File: config.mk
export PLATFORM = asap7
export DESIGN_NAME = psum_accumulator
export DESIGN_NICKNAME = d
export VERILOG_FILES = /design/src/rtl/bitblade_psum_pkg.sv /design/src/rtl/psum_sat_add.sv /design/src/rtl/psum_accumulator.sv
export SDC_FILE = /design/constraint.sdc
export NUM_CORES = 1
export LEC_CHECK = 0
export ABC_AREA = 0
export BUFFER_PORTS_ARGS = -buffer_cell BUFx2_ASAP7_75t_R
export CAP_MARGIN = 20
export CORE_UTILIZATION = 63
export CORNER = BC
export CTS_CLUSTER_DIAMETER = 8
export DETAILED_ROUTE_END_ITERATION = 10
export PLACE_DENSITY = 0.91
export SLEW_MARGIN = 40
export SYNTH_ARGS = -nofsm -noshare
export SYNTH_HDL_FRONTEND = slang
export SYNTH_SLANG_ARGS = --single-unit
File: constraint.sdc
# times in ps, capacitances in fF
create_clock -name clk -period 620 [get_ports clk]
set_clock_uncertainty 20 [all_clocks]
set_input_delay 62 -clock clk [delete_from_list [all_inputs] [get_ports clk]]
set_output_delay 62 -clock clk [all_outputs]
set_load 1 [all_outputs]
File: src/rtl/bitblade_psum_pkg.sv
// rtl/bitblade_psum_pkg.sv - shared widths, state encoding, limits and term shifter for psum_accumulator
package bitblade_psum_pkg;

  localparam int PSUM_DATA_W  = 32;
  localparam int PSUM_ACC_W   = 48;
  localparam int PSUM_SHIFT_W = 4;
  localparam int PSUM_CNT_W   = 8;
  // Wide enough to hold a fully shifted term so overflow past ACC_W can be seen.
  localparam int PSUM_WIDE_W  = PSUM_ACC_W + (1 << PSUM_SHIFT_W) - 1;

  typedef enum logic [0:0] {
    IDLE = 1'b0,
    ACC  = 1'b1
  } psum_state_e;

  localparam logic [PSUM_ACC_W-1:0] ACC_MAX = {1'b0, {(PSUM_ACC_W-1){1'b1}}};
  localparam logic [PSUM_ACC_W-1:0] ACC_MIN = {1'b1, {(PSUM_ACC_W-1){1'b0}}};

  function automatic logic [PSUM_WIDE_W-1:0] shift_wide(
    input logic [PSUM_DATA_W-1:0]  d,
    input logic [PSUM_SHIFT_W-1:0] s
  );
    logic [PSUM_WIDE_W-1:0] ext;
    ext = {{(PSUM_WIDE_W-PSUM_DATA_W){d[PSUM_DATA_W-1]}}, d};
    return ext << s;
  endfunction

  // Term overflows when the bits above the ACC_W sign bit are not a pure sign extension.
  function automatic logic shift_ovf(
    input logic [PSUM_DATA_W-1:0]  d,
    input logic [PSUM_SHIFT_W-1:0] s
  );
    logic [PSUM_WIDE_W-1:0]            wide;
    logic [PSUM_WIDE_W-PSUM_ACC_W:0]   top;
    wide = shift_wide(d, s);
    top  = wide[PSUM_WIDE_W-1:PSUM_ACC_W-1];
    return !((&top) || !(|top));
  endfunction

  function automatic logic [PSUM_ACC_W-1:0] shift_term(
    input logic [PSUM_DATA_W-1:0]  d,
    input logic [PSUM_SHIFT_W-1:0] s,
    input logic                    sat
  );
    logic [PSUM_WIDE_W-1:0] wide;
    logic [PSUM_ACC_W-1:0]  r;
    wide = shift_wide(d, s);
    if (sat && shift_ovf(d, s)) r = d[PSUM_DATA_W-1] ? ACC_MIN : ACC_MAX;
    else                        r = wide[PSUM_ACC_W-1:0];
    return r;
  endfunction

endpackage

File: src/rtl/psum_sat_add.sv
// rtl/psum_sat_add.sv - ACC_W signed adder; clamps and flags overflow when PSUM_SAT_EN is defined
module psum_sat_add
  import bitblade_psum_pkg::*;
(
  input  logic [PSUM_ACC_W-1:0] a,
  input  logic [PSUM_ACC_W-1:0] b,
  output logic [PSUM_ACC_W-1:0] sum,
  output logic                  ovf
);

  logic [PSUM_ACC_W-1:0] raw;

  assign raw = a + b;

`ifdef PSUM_SAT_EN
  // Signed overflow: operands agree in sign but the result does not.
  assign ovf = (a[PSUM_ACC_W-1] == b[PSUM_ACC_W-1]) && (raw[PSUM_ACC_W-1] != a[PSUM_ACC_W-1]);
  assign sum = ovf ? (a[PSUM_ACC_W-1] ? ACC_MIN : ACC_MAX) : raw;
`else
  assign ovf = 1'b0;
  assign sum = raw;
`endif

endmodule

File: src/rtl/psum_accumulator.sv
// rtl/psum_accumulator.sv - shift-and-accumulate of first..last partial-sum groups, valid/ready output
// Optional saturation: define PSUM_SAT_EN.
module psum_accumulator
  import bitblade_psum_pkg::*;
#(
  parameter int DATA_W  = PSUM_DATA_W,
  parameter int ACC_W   = PSUM_ACC_W,
  parameter int SHIFT_W = PSUM_SHIFT_W,
  parameter int CNT_W   = PSUM_CNT_W
) (
  input  logic               clk,
  input  logic               reset,
  input  logic               in_valid,
  output logic               in_ready,
  input  logic [DATA_W-1:0]  data_in,
  input  logic [SHIFT_W-1:0] shift_amt,
  input  logic               in_first,
  input  logic               in_last,
  output logic               out_valid,
  input  logic               out_ready,
  output logic [ACC_W-1:0]   acc_out,
  output logic [CNT_W-1:0]   beat_cnt,
  output logic               sat_flag,
  output logic               proto_err
);

`ifdef PSUM_SAT_EN
  localparam logic SAT_EN = 1'b1;
`else
  localparam logic SAT_EN = 1'b0;
`endif

  psum_state_e      state;
  logic [ACC_W-1:0] acc;
  logic [ACC_W-1:0] add_a;
  logic [ACC_W-1:0] add_b;
  logic [ACC_W-1:0] sum;
  logic [CNT_W-1:0] cnt;
  logic [CNT_W-1:0] cnt_next;
  logic             accept;
  logic             start;
  logic             add_ovf;
  logic             term_ovf;
  logic             grp_sat;
  logic             grp_sat_next;

  assign in_ready = !out_valid || out_ready;
  assign accept   = in_valid && in_ready;
  // An unflagged beat in IDLE still opens a group.
  assign start    = in_first || (state == IDLE);

  assign add_b    = shift_term(data_in, shift_amt, SAT_EN);
  assign term_ovf = SAT_EN && shift_ovf(data_in, shift_amt);
  assign add_a    = start ? '0 : acc;

  psum_sat_add u_add (
    .a   (add_a),
    .b   (add_b),
    .sum (sum),
    .ovf (add_ovf)
  );

  assign cnt_next     = start ? CNT_W'(1) : ((&cnt) ? cnt : cnt + 1'b1);
  assign grp_sat_next = (start ? 1'b0 : grp_sat) | term_ovf | add_ovf;

  always_ff @(posedge clk or negedge reset) begin
    if (!reset) begin
      state     <= IDLE;
      acc       <= '0;
      cnt       <= '0;
      grp_sat   <= 1'b0;
      out_valid <= 1'b0;
      acc_out   <= '0;
      beat_cnt  <= '0;
      sat_flag  <= 1'b0;
      proto_err <= 1'b0;
    end else begin
      proto_err <= accept && (((state == IDLE) && !in_first) || ((state == ACC) && in_first));
      if (accept) begin
        acc     <= sum;
        cnt     <= cnt_next;
        grp_sat <= grp_sat_next;
        state   <= in_last ? IDLE : ACC;
      end
      // A new result may load on the same edge the previous one is popped.
      if (accept && in_last) begin
        out_valid <= 1'b1;
        acc_out   <= sum;
        beat_cnt  <= cnt_next;
        sat_flag  <= grp_sat_next;
      end else if (out_ready) begin
        out_valid <= 1'b0;
      end
    end
  end

endmodule
==> flow_metrics.tcl, run 1 <==
set metrics [dict create \
    status "finished, final reports clean" \
    synth-adder-area-share 0.0109 \
    wl_m4_um 1310 \
    crit_required_ps 649 \
    cts_resized 0 \
    portBuffers 101 \
    ys_async_sr_fraction 1.00 \
    viasPerCell 9.36 \
    syn-instance-count 1955 \
    grt.busiest_layer "M2" \
    ir_worst_vdd_mv 2.98 \
    detail-route-antenna-nets 0 \
    postCtsSetupBuffers 0 \
    yosysMostFrequentCell "OR3x1" \
    max_stage_delay_ps 59 \
    hold_viol_final 0 \
    routedWlPerCell_um 2.84 \
    stdcell_count 2250 \
    min_period_ps 484 \
    yosys_warnings 1 \
    synthTopCellsByArea "DFFASRHQNx1 (19%), OR3x1 (6.2%), AO21x1 (5.8%)" \
    ios 102 \
    wl_m2_um 1970 \
    cp-end-kind "register" \
    p_leak_nw 151 \
    grt_pass1_wl_um 9600 \
    drc_errors 0 \
    dp.cells 2211 \
    final_nets 2138 \
    worst_pin_slew_ps 205 \
    dr.pass1.iters 6 \
    synth_cell_type_count 54 \
    grt_max_degree 127 \
    p_total_w 0.00202 \
    dr_total_vias 21100 \
    hp-class "input port to asynchronous set/reset pin" \
    synthXorXnorAreaFrac 0.0592 \
    dp_hpwl_um 4970 \
    synth_commonest_cells "OR3x1 (166), AO21x1 (157), INVx1 (155)" \
    die_width_um 21.4 \
    drt_iter0_markers 747 \
    clockBufferDepth 2 \
    final-max-slew-violation-count 0 \
    synth_comb_area_leader "compound AO/OA/AOI/OAI gates" \
    timing.final.crit_share 0.780 \
    rsz0062_at_grt "no" \
    setup_viol 0 \
    synthFlopType "DFFASRHQNx1" \
    cts.sinks 117 \
    ys_ff_latch 117 \
    synth_area_leader_cell "DFFASRHQNx1" \
    cp_slowest_cell "NAND2x1" \
    globalRoutem2Util 0.391 \
    first_global_vias 17900 \
    cts_tree "built" \
    drt_wl_total_um 6380 \
    area_delta_synth_final_pct 6.34 \
    yosys.area_share.simple 0.299 \
    hold-worst-slack_ps 13.7 \
    drive_gt1_frac 0.381 \
    seq_area_frac_synth 0.188 \
    synth_compound_area_frac 0.370 \
    track_usage 0.164 \
    path_class "input port to register" \
    grt.overflow.total 0 \
    cap_violations 0 \
    setup_tns_ps 0 \
    grtUsagem4 0.0733 \
    cts_made_buffers 17 \
    gr-usage-m3 0.314 \
    core_sq_um 370 \
    cts-root-buf "BUFx4" \
    syn_area_per_cell_sq_um 0.121 \
    row_count 71 \
    clk_latency_ps 69 \
    start_kind "input port" \
    p_per_area_nw_per_um2 8040 \
    wl_m3_um 2960 \
    fill_cells 1863 \
    antenna_cells 0 \
    synth_top_area_share 0.188 \
    arrival_ps 512 \
    relSlewSlack 0.359 \
    clk_pin_slew_ps 12 \
    crit_fanout 78 \
    initial_core_util 0.639 \
    syn_area_sq_um 236 \
    chipHeight_um 21.4 \
    htreeDepth 4 \
    fmax_mhz 2070 \
    place.gp.congestion 0.685 \
    fp.dieArea_sq_um 456 \
    crit_chain "BUFx2, BUFx6f, BUFx16f, NAND2x1, OA33x2, XNOR2x2, AO21x1, OR2x2, OA21x2, OR2x2, AO221x1, OA21x2, NAND2x2, AO211x2" \
]
[cells by family (layout without fill, tap and decap cells)]
group	count (synthesis)	count (layout)
XOR/XNOR	87	87
AND/OR/NAND/NOR	751	751
other	1	117
buffers and inverters	282	319
adder cells (fa/ha/maj)	19	19
AO/OA/AOI/OAI	698	698
flip-flops	117	117
[stage by stage]
stage / utilization / worst slack, ps / instance area (sq um)
6_report: 0.679 / 136 / 251
5_1_grt: 0.679 / 137 / 251
4_1_cts: 0.676 / 149 / 250
3_5_place_dp: 0.662 / 84.1 / 245
3_3_place_gp: 0.662 / 91.3 / 245
2_1_floorplan: - / 38.0 / 241
[sequential cells by signal (all words and copies together), names as in the netlist, 8 cells and up]
| signal | cells |
|---|---|
| acc | 48 |
| acc_out | 48 |
| beat_cnt | 8 |
| cnt | 8 |
[worst max-delay path, delay by kind of cell]
family                    cells  cell delay (ps)
AOI/OAI and AO/OA             6              164
xor gates and xnor gates      1               30
buffers and inverters         3               77
and+or+nand+nor               4              115
[timing repair]
action	CTS	global route
setup endpoints to repair	0	0
hold buffers	1	3
hold endpoints to repair	7	10
[power by group]
group          switching (W)  leakage, nW  internal, W
sequential          0.000107         13.6     0.000382
combinational       0.000608          133     0.000585
clock               0.000135         4.62     0.000201
[path summary, 6_finish.rpt]
path                                   start          end  slack [ps]  depth (start not counted)
max in group asynchronous              reset      acc[38]         457                          6
worst max-delay path            shift_amt[2]  acc_out[42]         136                         14
worst min register to register       grp_sat      grp_sat          18                          1
worst max register to register         state  acc_out[41]         149                         13
min in group clk                   out_ready    out_valid          17                          3
worst min-delay path                   reset   acc_out[4]          14                          5
[cell type report]
| cell class | instances | area [sq um] | area share |
|---|---|---|---|
| multi-input combinational | 1555 | 175 | 0.696 |
| sequential | 117 | 44.4 | 0.177 |
| timing repair buffer | 130 | 10.7 | 0.0428 |
| inverter | 157 | 6.93 | 0.0276 |
| tie | 117 | 5.12 | 0.0204 |
| clock buffer | 22 | 4.26 | 0.0170 |
| tap | 142 | 4.14 | 0.0165 |
| clock inverter | 10 | 0.831 | 0.00331 |
[placed cells by master (no fill, tap or decap), types with 8 or more instances in the layout]
cell,count
OA211x2,85
AOI221x1,16
OA22x2,8
DFFASRHQNx1,117
AO33x2,8
OAI21x1,41
MAJx2,18
BUFx3,21
NOR3x1,28
NAND3x1,15
AO32x1,8
OA33x2,35
INVx1,154
XOR2x2,18
AND4x1,19
AOI22x1,21
OR5x1,9
AO221x1,22
BUFx2,104
OAI22x1,9
XNOR2x2,68
NAND2x1,136
OR3x1,166
OR2x2,60
NOR2x1,48
TIEHIx1,117
BUFx10,16
AO21x1,157
OA21x2,132
AO31x2,23
AND2x2,126
AO211x2,21
AO22x1,49
OR4x1,32
AOI21x1,32
OA31x2,12
AND3x1,96
[layer usage]
| metal | vias up | part of all wire |
|---|---|---|
| M1 | 7402 | - |
| M2 | 11100 | 0.31 |
| M3 | 2346 | 0.46 |
| M4 | 200 | 0.21 |
| M5 | 24 | 0.018 |
| M6 | 2 | 0.0028 |
| M7 | - | 0.0016 |
Note: power is estimated with default switching activity, not from simulation.
==> inputs of run 2 (changes only) <==
ABC_AREA = 1   (was 0)
CORE_UTILIZATION = 57   (was 63)
PLACE_DENSITY = 0.87   (was 0.91)
clock period = 430 ps   (was 620 ps; I/O delays follow)
==> flow_metrics.tcl, run 2 <==
set metrics [dict create \
    layout_common_cells "AOI21x1 (395), OAI21x1 (358), INVx1 (325)" \
    cts_made_buffers 17 \
    cp_slowest_cell "DFFASRHQNx1" \
    drt_iter0_markers 416 \
    crit_fanout 26 \
    synth_commonest_cells "AOI21x1 (395), OAI21x1 (358), INVx1 (326)" \
    clockBufferDepth 2 \
    final_nets 2443 \
    fp.dieArea_sq_um 524 \
    hp-class "input port to register" \
    routedWlPerCell_um 2.25 \
    cts-root-buf "BUFx4" \
    reg_top3 "acc: 48 flops, acc_out: 48 flops" \
    p_total_w 0.00225 \
    ys_ff_latch 117 \
    rsz0062_at_grt "no" \
    p_comb_frac 0.566 \
    final-max-slew-violation-count 0 \
    cts_hold_buf 13 \
    seq_area_frac_synth 0.178 \
    synth_top_area_share 0.185 \
    detail-route-antenna-nets 0 \
    p_sw_frac 0.477 \
    seq_power_share 0.225 \
    synth_area_leader_cell "AOI21x1" \
    relSlewSlack 0.426 \
    drt_wl_total_um 5770 \
    setup_viol 0 \
    start_kind "register" \
    arrival_ps 423 \
    ios 102 \
    dr_total_vias 19600 \
    synthFlopType "DFFASRHQNx1" \
    max_stage_delay_ps 52 \
    cap_violations 0 \
    p_per_area_nw_per_um2 8420 \
    clk_pin_slew_ps 11 \
    syn_area_per_cell_sq_um 0.114 \
    drive_gt1_frac 0.186 \
    timing.final.crit_share 0.918 \
    yosysMostFrequentCell "AOI21x1" \
    min_period_ps 395 \
    rr_startpoint "state" \
    worst_pin_slew_ps 184 \
    syn-instance-count 2189 \
    fmax_mhz 2530 \
    portBuffers 101 \
    synth_cell_type_count 38 \
    area_delta_synth_final_pct 7.59 \
    syn_area_sq_um 249 \
    ys_async_sr_fraction 1.00 \
    cts_resized 0 \
    place.gp.congestion 0.670 \
    layout_commonest_cell "AOI21x1" \
    cts_tree "built" \
    cp-end-kind "register" \
    p_sw_w 0.00107 \
    core_sq_um 433 \
    htreeDepth 4 \
    setup_tns_ps 0 \
    clk_latency_ps 69 \
    grt_max_degree 59 \
    synthTopCellsByArea "AOI21x1 (19%), DFFASRHQNx1 (18%), OAI21x1 (17%)" \
    path_class "register to register" \
    grt_pass1_wl_um 9250 \
    dr.pass1.iters 4 \
    internal_power_w 0.00118 \
    track_usage 0.135 \
    chipHeight_um 22.9 \
    p_clk_frac 0.209 \
    p_leak_nw 151 \
    cts.sinks 117 \
    initial_core_util 0.574 \
    hold-worst-slack_ps 1.55 \
    hp-start "in_first" \
    viasPerCell 7.64 \
    postCtsSetupBuffers 0 \
    yosys_warnings 1 \
    grt.overflow.total 0 \
    startpoint "state" \
    first_global_vias 18000 \
    crit_chain "NOR2x1, BUFx3, NAND2x1, NOR2x1, FAx1, INVx1, OAI21x1, OAI21x1, AOI21x1, NOR3x1, OAI21x1, NAND2x1, XOR2x2, NAND2x1, OA21x2" \
    status "finished, final reports clean" \
    dp_hpwl_um 5010 \
    die_width_um 22.9 \
    crit_required_ps 458 \
    row_count 77 \
    antenna_cells 0 \
    drc_errors 0 \
    ir_worst_vdd_mv 4.04 \
    hold_viol_final 0 \
]
-- run 2: path summary, 6_finish.rpt --
path                          endpoint  slack (ps)  depth (start not counted)
min                          proto_err           2                          5
min in group asynchronous      acc[46]           5                          4
max                        acc_out[30]          35                         15
max in group asynchronous       acc[1]         326                          4
min reg2reg                beat_cnt[0]          20                          1
max reg2reg                acc_out[30]          35                         15
-- run 2: final cells by class --
class	count	area [sq um]
multi-input cells	1647	180
fillers	2174	166
clock buffers	19	3.83
flip-flops and latches	117	44.4
inverters	339	15.1
tie cells	117	5.12
repair buffers	161	13.2
well taps	154	4.49
clock inverters	12	1.14
-- run 2: power by group through the flow --
stage | sequential, W | combinational, W | clock, W
2_1_floorplan | 0.000510 | 0.00107 | 0
3_3_place_gp | 0.000513 | 0.00124 | 0
3_5_place_dp | 0.000515 | 0.00126 | 0
4_1_cts | 0.000508 | 0.00127 | 0.000473
5_1_grt | 0.000512 | 0.00133 | 0.000487
6_report | 0.000507 | 0.00127 | 0.000470
-- run 2: logic make-up (layout without fill, tap and decap cells) --
logic type,Yosys count,after routing,synth area share
buffers and inverters,424,531,0.0966
DFF,117,117,0.178
AOI/OAI and AO/OA,875,875,0.400
and+or+nand+nor,713,713,0.287
adders and majority gates,7,7,0.00399
xor gates and xnor gates,52,52,0.0338
other,1,117,0.000176
-- run 2: per-layer routing --
layer | GRT usage | wire (um)
M2 | 0.323 | 1950
M5 | 0.0218 | 103
M7 | 0 | 2
M3 | 0.272 | 2870
M4 | 0.0389 | 848
M6 | 0 | 3
-- run 2: worst max-delay path: cells and delay by family, from the launching register on --
family	cells	cell delay, ps
flops	1	52
compound gates	5	83
xor+xnor	1	23
simple gates	6	117
buf+inv	2	41
fa+ha+maj	1	28
-- run 2: metrics by stage --
stage | setup WS [ps] | utilization | cell area [sq um] | instances
after floorplan | 76.9 | - | 254 | 2305
after global placement | 33.3 | 0.603 | 262 | 2521
after detailed placement | 27.7 | 0.603 | 262 | 2521
after CTS | 47.7 | 0.617 | 267 | 2565
after global routing | 24.3 | 0.617 | 268 | 2566
final | 35.2 | 0.617 | 268 | 2566
==> inputs of run 3 (changes only) <==
CORE_UTILIZATION = 64   (was 57)
PLACE_DENSITY = 0.92   (was 0.87)
clock period = 460 ps   (was 430 ps; I/O delays follow)
==> flow_metrics.tcl, run 3 (synthesis gave the netlist of run 2 again) <==
set metrics [dict create \
    drt_wl_total_um 5780 \
    htreeDepth 4 \
    drive_gt1_frac 0.182 \
    path_class "register to register" \
    first_global_vias 18000 \
    fp.dieArea_sq_um 471 \
    arrival_ps 433 \
    drc_errors 0 \
    dr_total_vias 19800 \
    dp_hpwl_um 4930 \
    grt_pass1_wl_um 9250 \
    ios 102 \
    cts-root-buf "BUFx4" \
    row_count 72 \
    wl_m3_um 2890 \
    core_sq_um 382 \
    fill_cells 1828 \
    hold_viol_final 0 \
    hp-class "input port to register" \
    cp_common_cell "NAND2x1" \
    reg_top3 "acc: 48 flops, acc_out: 48 flops" \
    crit_fanout 17 \
    max_stage_delay_ps 52 \
    worst_pin_slew_ps 205 \
    wl_m2_um 1890 \
    drt_iter0_markers 304 \
    setup_tns_ps 0 \
    p_leak_nw 152 \
    detail-route-antenna-nets 0 \
    place.gp.congestion 0.636 \
    ff_latch_area_sq_um 44.4 \
    rsz0062_at_grt "no" \
    clockBufferDepth 2 \
    cts_hold_buf 12 \
    status "finished, final reports clean" \
    viasPerCell 7.77 \
    grt.overflow.total 0 \
    setup_viol 0 \
    final-max-slew-violation-count 0 \
    r2r_setup_slack_ps 56 \
    crit_chain "NOR2x1, BUFx3, AND2x2, INVx1, OAI21x1, NAND2x1, NAND2x1, NOR2x1, NAND2x1, NOR2x1, OAI21x1, NAND2x1, XOR2x2, NAND2x1, OA21x2" \
    layout_common_cells "AOI21x1 (395), OAI21x1 (358), INVx1 (325)" \
    final_core_utilization 0.702 \
    cap_violations 0 \
    setup_slack_ps 56.1 \
    grt_max_degree 67 \
    routedWlPerCell_um 2.27 \
    crit_required_ps 489 \
    postCtsSetupBuffers 0 \
    cp_slowest_cell "DFFASRHQNx1" \
    die_width_um 21.7 \
    ir_worst_vdd_mv 3.37 \
    relSlewSlack 0.360 \
    area_delta_synth_final_pct 7.84 \
    chipHeight_um 21.7 \
    final_nets 2430 \
    initial_core_util 0.651 \
    clk_latency_ps 66 \
    cts_resized 0 \
    multi_input_area_sq_um 180 \
    wl_m4_um 902 \
    cp-end-kind "register" \
    dr.pass1.iters 4 \
    clk_pin_slew_ps 12 \
    min_period_ps 404 \
    cts_made_buffers 17 \
    cts.sinks 117 \
    track_usage 0.150 \
    antenna_cells 0 \
    start_kind "register" \
    timing.final.crit_share 0.878 \
    p_per_area_nw_per_um2 7880 \
    layout_commonest_cell "AOI21x1" \
    pre_cts_ws_ps 42.3 \
    portBuffers 101 \
    cts_tree "built" \
    fmax_mhz 2480 \
]
-- run 3: critical path, delay by kind of cell (launching register included) --
family	cells	cell delay (ps)
AOI/OAI and AO/OA	3	45
xor gates and xnor gates	1	25
buffers and inverters	2	53
DFF	1	52
and+or+nand+nor	9	185
-- run 3: stage by stage --
stage / cells / total power (W) / hold slack, ps / instance area, sq um
2_1_floorplan: 2305 / 0.00148 / 9.10 / 254
3_3_place_gp: 2498 / 0.00164 / 19.7 / 260
3_5_place_dp: 2498 / 0.00166 / 20.2 / 260
4_1_cts: 2542 / 0.00210 / 0.170 / 267
5_1_grt: 2544 / 0.00218 / 1.55 / 268
6_report: 2544 / 0.00211 / 2.38 / 268
-- run 3: area by class of cell --
class	instances	share of cell area
flip-flops and latches	117	0.165
well taps	144	0.0157
clock buffers	17	0.0126
repair buffers	148	0.0481
multi-input cells	1647	0.672
clock inverters	15	0.0107
tie cells	117	0.0191
inverters	339	0.0563
-- run 3: worst paths after layout --
check	from	endpoint	cells after the start
max in group asynchronous	reset	acc[10]	4
max reg2reg	state	acc_out[29]	15
min	out_ready	out_valid	4
min in group asynchronous	reset	acc_out[29]	4
min reg2reg	beat_cnt[0]	beat_cnt[0]	1
max	state	acc_out[29]	15
-- run 3: where the power goes --
part           switching, W  internal [W]
Combinational      0.000792      0.000406
Sequential        0.0000328      0.000442
Clock              0.000207      0.000234
Total               0.00103       0.00108
-- run 3: routing by layer --
metal | share of wire | vias to the layer above | track usage
M1 | - | 7373 | -
M2 | 0.33 | 10700 | 0.359
M3 | 0.50 | 1575 | 0.302
M4 | 0.16 | 126 | 0.0461
M5 | 0.016 | 7 | 0.0216
M6 | 0.00086 | 0 | 0
M7 | 0 | - | 0
